$ cat src/rtl/filter_pkg.sv
// Shared types, constants and the round/saturate helper for the biquad sequencer.
package filter_pkg;

  localparam int DATA_W         = 16;
  localparam int COEF_W         = 16;
  localparam int COEF_FRAC      = 14;
  localparam int ACC_W          = 40;
  localparam int TAPS_PER_STAGE = 5;

  typedef logic signed [DATA_W-1:0] sample_t;
  typedef logic signed [COEF_W-1:0] coef_t;
  typedef logic signed [ACC_W-1:0]  acc_t;

  typedef enum logic [2:0] {B0, B1, B2, NA1, NA2} tap_e;
  typedef enum logic [1:0] {IDLE, MAC, WB, DONE} state_e;

  localparam coef_t COEF_ONE    = coef_t'(16384);
  // Half an output LSB, so the arithmetic shift rounds half-up.
  localparam acc_t  ROUND_CONST = acc_t'(1) << (COEF_FRAC - 1);
  localparam acc_t  SAMPLE_MAX  = acc_t'((2 ** (DATA_W - 1)) - 1);
  localparam acc_t  SAMPLE_MIN  = -acc_t'(2 ** (DATA_W - 1));

  typedef struct packed {
    sample_t value;
    logic    clip;
  } sat_t;

  // Drop the coefficient fraction and clamp to the sample range.
  function automatic sat_t sat_round(input acc_t acc);
    acc_t shifted;
    sat_t res;
    shifted = acc >>> COEF_FRAC;
    if (shifted > SAMPLE_MAX) begin
      res.value = sample_t'(SAMPLE_MAX);
      res.clip  = 1'b1;
    end else if (shifted < SAMPLE_MIN) begin
      res.value = sample_t'(SAMPLE_MIN);
      res.clip  = 1'b1;
    end else begin
      res.value = shifted[DATA_W-1:0];
      res.clip  = 1'b0;
    end
    return res;
  endfunction

endpackage

$ cat src/rtl/biquad_mac.sv
// Shared multiply-accumulate: signed sample x coefficient product into a wide accumulator.
module biquad_mac
  import filter_pkg::*;
(
  input  logic    clk,
  input  logic    reset_n,
  input  sample_t a_i,
  input  coef_t   b_i,
  input  logic    load_i,
  input  acc_t    load_val_i,
  input  logic    acc_en_i,
  output acc_t    acc_o
);

  localparam int PROD_W = DATA_W + COEF_W;

  logic signed [PROD_W-1:0] prod;
  acc_t                     acc_q;

  assign prod  = PROD_W'(a_i) * PROD_W'(b_i);
  assign acc_o = acc_q;

  // Load wins over accumulate so a new stage always starts from the rounding constant.
  always_ff @(posedge clk or negedge reset_n) begin
    if (!reset_n) begin
      acc_q <= '0;
    end else if (load_i) begin
      acc_q <= load_val_i;
    end else if (acc_en_i) begin
      acc_q <= acc_q + acc_t'(prod);
    end
  end

endmodule

$ cat src/rtl/biquad_sequencer.sv
// Runs NUM_STAGES cascaded direct-form-I biquads on one shared MAC, one sample at a time.
//
// state | meaning
// IDLE  | ready for a sample; pending coefficient swap is applied here
// MAC   | one tap per cycle, B0..NA2, for the current stage
// WB    | round/saturate, update stage history, advance stage or finish
// DONE  | out_valid/clip presented for one cycle
module biquad_sequencer
  import filter_pkg::*;
#(
  parameter  int NUM_STAGES = 2,
  localparam int NUM_COEF   = TAPS_PER_STAGE * NUM_STAGES,
  localparam int ADDR_W     = $clog2(NUM_COEF)
) (
  input  logic              clk,
  input  logic              reset_n,
  input  sample_t           in_sample,
  input  logic              in_valid,
  output logic              in_ready,
  output sample_t           out_sample,
  output logic              out_valid,
  input  logic              cfg_we,
  input  logic [ADDR_W-1:0] cfg_addr,
  input  coef_t             cfg_data,
  input  logic              cfg_commit,
  output logic              commit_pending,
  output logic              overrun,
  output logic              clip
);

  localparam int                STAGE_W    = (NUM_STAGES > 1) ? $clog2(NUM_STAGES) : 1;
  localparam logic [STAGE_W-1:0] LAST_STAGE = STAGE_W'(NUM_STAGES - 1);
  localparam logic [ADDR_W-1:0]  ADDR_LIMIT = ADDR_W'(NUM_COEF);

  state_e             state_q;
  tap_e               tap_q;
  logic [STAGE_W-1:0] stage_q;
  sample_t            cur_x_q;
  sample_t            x1_q [NUM_STAGES];
  sample_t            x2_q [NUM_STAGES];
  sample_t            y1_q [NUM_STAGES];
  sample_t            y2_q [NUM_STAGES];
  sample_t            out_sample_q;
  logic               out_valid_q;
  logic               clip_q;
  logic               clip_flag_q;
  logic               overrun_q;

  coef_t              shadow_q [NUM_COEF];
  coef_t              active_q [NUM_COEF];
  logic               commit_pending_q;

  logic [ADDR_W-1:0]  coef_idx;
  sample_t            mac_a;
  coef_t              mac_b;
  logic               mac_load;
  logic               mac_acc_en;
  acc_t               mac_acc;
  sat_t               sat_res;

  assign in_ready       = (state_q == IDLE);
  assign out_sample     = out_sample_q;
  assign out_valid      = out_valid_q;
  assign clip           = clip_q;
  assign overrun        = overrun_q;
  assign commit_pending = commit_pending_q;

  assign coef_idx   = ADDR_W'(stage_q) * ADDR_W'(TAPS_PER_STAGE) + ADDR_W'(tap_q);
  assign mac_b      = active_q[coef_idx];
  assign mac_load   = (state_q == IDLE && in_valid) || (state_q == WB && stage_q != LAST_STAGE);
  assign mac_acc_en = (state_q == MAC);
  assign sat_res    = sat_round(mac_acc);

  // Sample operand select: the tap index picks the stage input or one of its history terms.
  always_comb begin
    mac_a = cur_x_q;
    case (tap_q)
      B0:      mac_a = cur_x_q;
      B1:      mac_a = x1_q[stage_q];
      B2:      mac_a = x2_q[stage_q];
      NA1:     mac_a = y1_q[stage_q];
      NA2:     mac_a = y2_q[stage_q];
      default: mac_a = cur_x_q;
    endcase
  end

  biquad_mac u_mac (
    .clk        (clk),
    .reset_n    (reset_n),
    .a_i        (mac_a),
    .b_i        (mac_b),
    .load_i     (mac_load),
    .load_val_i (ROUND_CONST),
    .acc_en_i   (mac_acc_en),
    .acc_o      (mac_acc)
  );

  // Sequencer FSM with history, output and sticky status registers.
  always_ff @(posedge clk or negedge reset_n) begin
    if (!reset_n) begin
      state_q      <= IDLE;
      tap_q        <= B0;
      stage_q      <= '0;
      cur_x_q      <= '0;
      x1_q         <= '{default: '0};
      x2_q         <= '{default: '0};
      y1_q         <= '{default: '0};
      y2_q         <= '{default: '0};
      out_sample_q <= '0;
      out_valid_q  <= 1'b0;
      clip_q       <= 1'b0;
      clip_flag_q  <= 1'b0;
      overrun_q    <= 1'b0;
    end else begin
      out_valid_q <= 1'b0;
      clip_q      <= 1'b0;
      // A sample offered while busy is dropped; only the sticky flag records it.
      if (in_valid && state_q != IDLE) begin
        overrun_q <= 1'b1;
      end
      case (state_q)
        IDLE: begin
          if (in_valid) begin
            cur_x_q     <= in_sample;
            stage_q     <= '0;
            tap_q       <= B0;
            clip_flag_q <= 1'b0;
            state_q     <= MAC;
          end
        end
        MAC: begin
          if (tap_q == NA2) begin
            tap_q   <= B0;
            state_q <= WB;
          end else begin
            tap_q <= tap_e'(tap_q + 3'd1);
          end
        end
        WB: begin
          x2_q[stage_q] <= x1_q[stage_q];
          x1_q[stage_q] <= cur_x_q;
          y2_q[stage_q] <= y1_q[stage_q];
          y1_q[stage_q] <= sat_res.value;
          cur_x_q       <= sat_res.value;
          clip_flag_q   <= clip_flag_q | sat_res.clip;
          if (stage_q == LAST_STAGE) begin
            out_sample_q <= sat_res.value;
            out_valid_q  <= 1'b1;
            clip_q       <= clip_flag_q | sat_res.clip;
            state_q      <= DONE;
          end else begin
            stage_q <= stage_q + 1'b1;
            tap_q   <= B0;
            state_q <= MAC;
          end
        end
        DONE: begin
          state_q <= IDLE;
        end
        default: begin
          state_q <= IDLE;
        end
      endcase
    end
  end

  // Coefficient banks: shadow takes writes any time; active only changes on an IDLE edge
  // with a swap already pending, so a running sample never sees a partial update.
  always_ff @(posedge clk or negedge reset_n) begin
    if (!reset_n) begin
      for (int i = 0; i < NUM_COEF; i++) begin
        shadow_q[ADDR_W'(i)] <= (i % TAPS_PER_STAGE == 0) ? COEF_ONE : '0;
        active_q[ADDR_W'(i)] <= (i % TAPS_PER_STAGE == 0) ? COEF_ONE : '0;
      end
      commit_pending_q <= 1'b0;
    end else begin
      if (cfg_we && cfg_addr < ADDR_LIMIT) begin
        shadow_q[cfg_addr] <= cfg_data;
      end
      if (state_q == IDLE && commit_pending_q) begin
        active_q         <= shadow_q;
        commit_pending_q <= 1'b0;
      end else if (cfg_commit) begin
        commit_pending_q <= 1'b1;
      end
    end
  end

endmodule

$ cat config.mk
export PLATFORM = ihp-sg13g2
export DESIGN_NAME = biquad_sequencer
export DESIGN_NICKNAME = d
export VERILOG_FILES = /design/src/rtl/filter_pkg.sv /design/src/rtl/biquad_mac.sv /design/src/rtl/biquad_sequencer.sv
export SDC_FILE = /design/constraint.sdc
export NUM_CORES = 2
export LEC_CHECK = 0
export BUFFER_PORTS_ARGS = -buffer_cell sg13g2_buf_4
export CORE_MARGIN = 25
export CORE_UTILIZATION = 55
export CTS_BUF_LIST = sg13g2_buf_16
export DETAILED_ROUTE_END_ITERATION = 10
export PLACE_DENSITY = 0.72
export SETUP_SLACK_MARGIN = 0.5
export SKIP_CTS_REPAIR_TIMING = 1
export SKIP_LAST_GASP = 1
export SYNTH_ARGS = -nofsm -noshare
export SYNTH_HDL_FRONTEND = slang
export SYNTH_SLANG_ARGS = --single-unit
$ cat constraint.sdc
create_clock -name clk -period 6.26 [get_ports clk]
set_clock_uncertainty 0.2 [all_clocks]
set_input_delay 0.313 -clock clk [delete_from_list [all_inputs] [get_ports clk]]
set_output_delay 0.313 -clock clk [all_outputs]
set_load 0.005 [all_outputs]
== Word level (Yosys, flattened, before mapping) ==
Cells that the tools add are included.
Operators by class
  bitwise operators: 5
  add/subtract/negate cells: 4
  muxes and demuxes: 49
  eq/ne operators: 10
  reductions and logical operators: 20
  order comparisons: 8
  $mul: 2
Operators by type and width (count)
  2-to-1 mux 16 bit: 17
  bitwise mux 160 bit: 1
  bitwise mux 32 bit: 4
  2-to-1 mux 40 bit: 2
  binary-select mux 16 bit (select 4 bit): 1
  demux 16 bit (select 4 bit): 1
  one-hot mux 16 bit (4 select lines): 1
  adder 40 x 32 -> 40 bit: 1
  2-to-1 mux 17 bit: 2
  multiplier 16 x 16 -> 32 bit: 1
  one-hot mux 16 bit (2 select lines): 1
  > comparator 26 x 16 -> 1 bit, second input constant: 1
  less-than comparator 26 x 16 -> 1 bit, second input constant: 1
  demux 16 bit (select 1 bit): 1
  >= comparator 5 bit, second input constant: 2
  inverter 4 -> 5 bit: 2
  AND reduction 2 bit: 5
  2-to-1 mux 3 bit: 3
  one-hot mux 3 bit (3 select lines): 1
  2-to-1 mux 1 bit: 8
  one-hot mux 2 bit (4 select lines): 1
  nonzero test 2 bit: 4
  logical AND 1 bit: 7
  equality test 3 x 2 -> 1 bit, second input constant: 2
  other kinds (23): 28
Word-level totals
  output and inout bits: 21
  word-level logic and storage cells: 137
  bits of input ports: 41
  flip-flop bits (word level): 531

== Depth between registers and ports, before layout ==
  depth after elaboration: 10
  gate-level depth with buffers: 46
  depth with buffers taken out: 33

== Hierarchy ==
Synthesis repeated with hierarchy kept, for this count alone.
Second synthesis, totals
  cell total of the unflattened synthesis: 5320
  area, all modules: 76724.5 um2
By module, submodules not included
  biquad_sequencer: sequential area each 23269.7 um2, times used 1, cells each 1853, area an instance 40475.7 um2
  biquad_mac: sequential area each 1959.6 um2, times used 1, cells each 3467, area an instance 36248.8 um2

== Worst setup path after synthesis ==
Ideal clock, no wire load.
  path type: register -> register
  start: register tap_q[0]
  end: register u_mac.acc_q[37] (netlist: u_mac.acc_o[37])
  cell stages (with the launch flop): 43
  library setup time: 118 ps
  path slack: 1214 ps
  required time: 5942 ps
  period minus slack after synthesis: 5046 ps
  data arrival time: 4728 ps
  cells stage by stage: dfrbpq_1 -> buf_16 -> buf_16 -> buf_4 -> nand2_1 -> a221oi_1 -> nor3_2 -> a21o_1 -> buf_2 -> nor4_1 -> buf_2 -> or4_1 -> and2_1 -> buf_2 -> a21oi_1 -> or4_1 -> buf_4 -> a21o_1 -> [... 7 more ...] -> buf_4 -> nor4_2 -> and4_1 -> a221oi_1 -> a221oi_1 -> o21ai_1 -> a21oi_1 -> o21ai_1 -> a21oi_2 -> nand2_2 -> a21oi_2 -> nor2b_2 -> nor3_2 -> or4_1 -> o21ai_1 -> xnor2_1 -> a22oi_1 -> inv_2
Between the ends
  longest elaborated chain between the ends: 9
RTL lines
  from (decl): RTL line biquad_sequencer.sv:36  | tap_e tap_q;
  from (signal assigned): RTL line biquad_sequencer.sv:136  | tap_q <= tap_e'(tap_q + 3'd1);
  adder 4 x 3 -> 4 bit: RTL line biquad_sequencer.sv:68  | assign coef_idx = ADDR_W'(stage_q) * ADDR_W'(TAPS_PER_STAGE) + ADDR_W'(tap_q);
  inverter 4 -> 5 bit (implied by the code): RTL line biquad_sequencer.sv:69  | assign mac_b = active_q[coef_idx];
  binary-select mux 16 bit (select 4 bit): RTL line biquad_sequencer.sv:69
  2-to-1 mux 16 bit (implied by the code) (2 in series): RTL line biquad_sequencer.sv:69
  multiplier 16 x 16 -> 32 bit *: RTL line biquad_mac.sv:20  | assign prod = PROD_W'(a_i) * PROD_W'(b_i);
  adder 40 x 32 -> 40 bit *: RTL line biquad_mac.sv:30  | acc_q <= acc_q + acc_t'(prod);
  2-to-1 mux 40 bit *: RTL line biquad_mac.sv:29  | end else if (acc_en_i) begin
  2-to-1 mux 40 bit *: RTL line biquad_mac.sv:27  | end else if (load_i) begin
  to (signal assigned): RTL line biquad_mac.sv:28  | acc_q <= load_val_i;
  to (signal assigned): RTL line biquad_mac.sv:30
  to (decl): RTL line biquad_mac.sv:18  | acc_t acc_q;
Every way passes the cells marked *; elsewhere a longest branch is shown, timed or not. The select of a mux whose other input is x is not followed.
A chain may end at the register's enable or synchronous reset.

== Worst setup path in the final report ==
  start: register tap_q[0]
  end: register u_mac.acc_q[17] (netlist: u_mac.acc_o[17])
The elaborated chain is that of the path after synthesis.

==> metrics.log <==
[metrics] CTS buffer count: 82
[metrics] synthesized-area fraction occupied by and/or/nand/nor cells: 19.82%
[metrics] slew at the pin closest to its max-slew limit: 0.8117 ns
[metrics] worst setup path category: register to register
[metrics] CP max stage cell: sg13g2_dfrbpq_1
[metrics] sum of overflow across all layers after global routing: 0
[metrics] Relative slew margins: slightly below 70%
[metrics] H-tree depth: 4
[metrics] Crit path largest cell delay: 0.24 ns
[metrics] critical path startpoint category: register
[metrics] aggregate negative setup slack: 0 ns
[metrics] net count of the finished layout: 6155
[metrics] routability cong.: 0.6043
[metrics] initial standard-cell utilization of the core: 55.31%
[metrics] number of max-fanout violations in the final report: 1
[metrics] data required time at the worst endpoint: 6.35 ns
[metrics] largest family of logic cells by synthesized area: simple AND/OR/NAND/NOR gates
[metrics] fmax: 170.6 MHz
[metrics] synthesized instance count: about 5500
[metrics] tap cell instance count: 0
[metrics] most used cell, CP: sg13g2_buf_1
[metrics] max-slew violation total from the final report: 0
[metrics] cell row count: 101
[metrics] Syn-to-layout area delta: 10.96%
[metrics] clock period minus worst slack: a little under 6 ns
[metrics] post-synth design cell area: a little over 80000 sq um
[metrics] Num Clock Sinks: 515
[metrics] outcome: finished with violations
[metrics] antenna violations before repair: 0
[metrics] clock transition time at the flip-flop clock pins of the worst setup and hold paths: 0.03 ns
[metrics] I/O pin cnt: 62
[metrics] Worst Reg-to-Reg Cells: 51
[metrics] number of cells on the worst hold path: 2
[metrics] vias per cell: 7.022
[metrics] half-perimeter wire length after placement: 153500 um
[metrics] Residual DRC: 0
[metrics] worst r2r src: tap_q[0]$_DFFE_PN0P_
[metrics] Die H: 433.5 um
[metrics] Critical path destination: u_mac.acc_o[17]$_DFFE_PN0P_
[metrics] Wirelength per Cell: 32.48 um
[metrics] largest net degree at the start of global routing: 17
[metrics] final count of hold timing violations: 0
[metrics] final critical-path setup slack: 0.3978 ns
[metrics] count of port buffers added during placement: between 60 and 70
[metrics] total wire length: 199100 um
[metrics] via count of the first global-routing pass: around 38000
[metrics] prevailing post-synth register cell: sg13g2_dfrbpq_1
[metrics] Clock Tree Root: sg13g2_buf_16
[metrics] number of warnings printed during yosys synthesis: 3
[metrics] cell accounting for the most synthesized area: sg13g2_dfrbpq_1
[metrics] synth unique cells: 45
[metrics] critical path endpoint category: register
[metrics] synthesized area divided by synthesized cell count: approximately 15 sq um
[metrics] setup violation total in the final timing report: 0
[metrics] violations in the final reports: fanout limit
[metrics] number of inserted diodes: 0
[metrics] RSZ-0062 raised after global routing: yes
[metrics] Clk Latency, worst-skew pair: 0.40 ns
[metrics] final cycle utilization of the critical path: 93.65%
[metrics] aggregate global-route resource usage: 12.71%
[metrics] Critical path origin: tap_q[0]$_DFFE_PN0P_
[metrics] number of optimization iterations in the first detailed-route pass: 5
[metrics] sequential cell area fraction in the yosys report: 31.19%
[metrics] share of synthesized area spent on multiplexers: around an eighth
[metrics] critical path fanouts, max: 8
[metrics] number of maximum-capacitance constraint violations: 0
[metrics] synthesis-stage register bit count: 515
[metrics] synthesized-area fraction occupied by xor and xnor cells: 11.09%
[metrics] Compound-Gate Fraction of Synth Area: 15.55%
[metrics] TritonCTS clock tree: built
[metrics] die outline area: 187900 sq um
[metrics] register-to-register path setup slack: around 0.40 ns
[metrics] share of final-layout standard cells stronger than drive strength 1: 11.34%
[metrics] initial drt markers: roughly 3700
[metrics] worst hold-check path type: register to register
[metrics] data arrival time of the worst path: 5.95 ns
[metrics] first-pass GRT wire length: 282900 um
[metrics] remaining number of nets flagged by the antenna check after routing: 0
[metrics] portion of synthesized cell area occupied by the leading cell type: around 31%
[metrics] total number of vias: 43040
[metrics] floorplan core area: 146200 sq um
[metrics] dominant cells by area after synthesis: sg13g2_dfrbpq_1 (31%), sg13g2_mux2_1 (12%), sg13g2_xnor2_1 (8.5%)
[metrics] buffer levels on the longest clock path: 3
[metrics] overall die width: 433.5 um
[metrics] Crit Reg-Reg Endpoint: u_mac.acc_o[17]$_DFFE_PN0P_
[metrics] Setup Slack @ Placement: about 0.078 ns
## placed cells by master (no fill, tap or decap), drive strengths merged
cell and n:
nand2 483, o21ai 481, nor2b 62, nand2b 104, nor2 413, xor2 146, or4 12, nor4 59
dfrbpq 515, xnor2 472, or3 37, mux2 537, inv 131, tiehi 64, a21o 140, nand3b 23
and4 25, nor3 133, or2 91, nand3 183, a22oi 157, a21oi 319, and2 99, and3 38
nand4 53, dlygate4sd3 42, buf 1184, mux4 5, a221oi 121
## cells in the mapped netlist, types with 2 or more instances
| cell type | instances |
|---|---|
| sg13g2_a21o_1 | 139 |
| sg13g2_inv_2 | 3 |
| sg13g2_and4_1 | 25 |
| sg13g2_or3_1 | 37 |
| sg13g2_mux2_1 | 537 |
| sg13g2_xor2_1 | 146 |
| sg13g2_nor2b_1 | 56 |
| sg13g2_a221oi_1 | 121 |
| sg13g2_a21oi_1 | 304 |
| sg13g2_or2_1 | 90 |
| sg13g2_or4_1 | 12 |
| sg13g2_nor2b_2 | 6 |
| sg13g2_buf_2 | 115 |
| sg13g2_nand4_1 | 53 |
| sg13g2_nor4_1 | 40 |
| sg13g2_nor2_2 | 7 |
| sg13g2_nand2_2 | 9 |
| sg13g2_inv_4 | 2 |
| sg13g2_buf_4 | 90 |
| sg13g2_buf_8 | 46 |
| sg13g2_and3_1 | 37 |
| sg13g2_and2_1 | 98 |
| sg13g2_a21oi_2 | 15 |
| sg13g2_nand2b_2 | 4 |
| sg13g2_nand3b_1 | 23 |
| sg13g2_o21ai_1 | 481 |
| sg13g2_xnor2_1 | 472 |
| sg13g2_buf_1 | 405 |
| sg13g2_a22oi_1 | 157 |
| sg13g2_inv_1 | 124 |
| sg13g2_mux4_1 | 5 |
| sg13g2_nand2_1 | 474 |
| sg13g2_nand2b_1 | 100 |
| sg13g2_nand3_1 | 183 |
| sg13g2_nor3_2 | 16 |
| sg13g2_nor3_1 | 117 |
| sg13g2_nor4_2 | 19 |
| sg13g2_dfrbpq_1 | 515 |
| sg13g2_nor2_1 | 406 |
| sg13g2_buf_16 | 23 |
## metal layers
metal / wire (um) / global-route usage [%]
Metal2: 93560 / 30.03
Metal3: 86220 / 20.34
Metal4: 17900 / 1.245
Metal5: 1391 / 0.2221
## how the worst min path moves through the flow
stage,start,slack (ns),endpoint
after floorplan,overrun$_DFFE_PN0P_,0.07,overrun$_DFFE_PN0P_
after global placement,overrun$_DFFE_PN0P_,0.08,overrun$_DFFE_PN0P_
after detailed placement,clip_flag_q$_DFFE_PN0P_,0.09,clip_flag_q$_DFFE_PN0P_
after CTS,cfg_data[0],-0.15,shadow_q[32]$_DFFE_PN0P_
after global routing,cfg_we,0.02,shadow_q[142]$_DFFE_PN0P_
final,clip_flag_q$_DFFE_PN0P_,0.10,clip_flag_q$_DFFE_PN0P_
## per-stage QoR
step / hold WS [ns] / cell area [sq um] / std cells / utilization [%]
6_report: 0.1033 / 89760 / 6129 / 61.38
5_1_grt: 0.01736 / 89760 / 6129 / 61.38
4_1_cts: -0.1484 / 84140 / 5700 / 57.54
3_5_place_dp: 0.09042 / 79730 / 5601 / 54.52
3_3_place_gp: 0.07941 / 79730 / 5601 / 54.52
2_1_floorplan: 0.06701 / 81350 / 5580 / -
## cell type report
class	count	area, sq um
Clock inverter	2	16.33
Clock buffer	97	4400
Fill cell	7323	56480
Tie cell	64	464.5
Inverter	129	723.9
Timing Repair Buffer	1129	10650
Multi-Input combinational cell	4193	48270
Sequential cell	515	25230
## worst max-delay path, delay by kind of cell (launching register included)
kind            cells  cell delay, ns
mux                 1            0.13
flops               1            0.24
compound gates      7            0.86
xor+xnor            6            0.93
buf+inv            28            2.28
simple gates        9            1.16
## logic make-up (layout without fill, tap and decap cells)
family,after synthesis,count (layout)
xor gates and xnor gates,618,618
muxes,542,542
AOI/OAI and AO/OA,1218,1218
buffers and inverters,808,1357
and+or+nand+nor,1815,1815
DFF,515,515
other,1,64
## sequential cells by signal, summed over array words and instances, names as in the netlist
signal          flops
x1_q               32
commit_pending      1
clip_flag_q         1
tap_q               3
cur_x_q            16
out_valid           1
active_q          160
y2_q               32
clip                1
shadow_q          160
y1_q               32
overrun             1
state_q             2
u_mac.acc_o        40
stage_q             1
x2_q               32
Power is not shown: default switching activity piles up to over one toggle a cycle in this logic, so the estimate is an artifact.
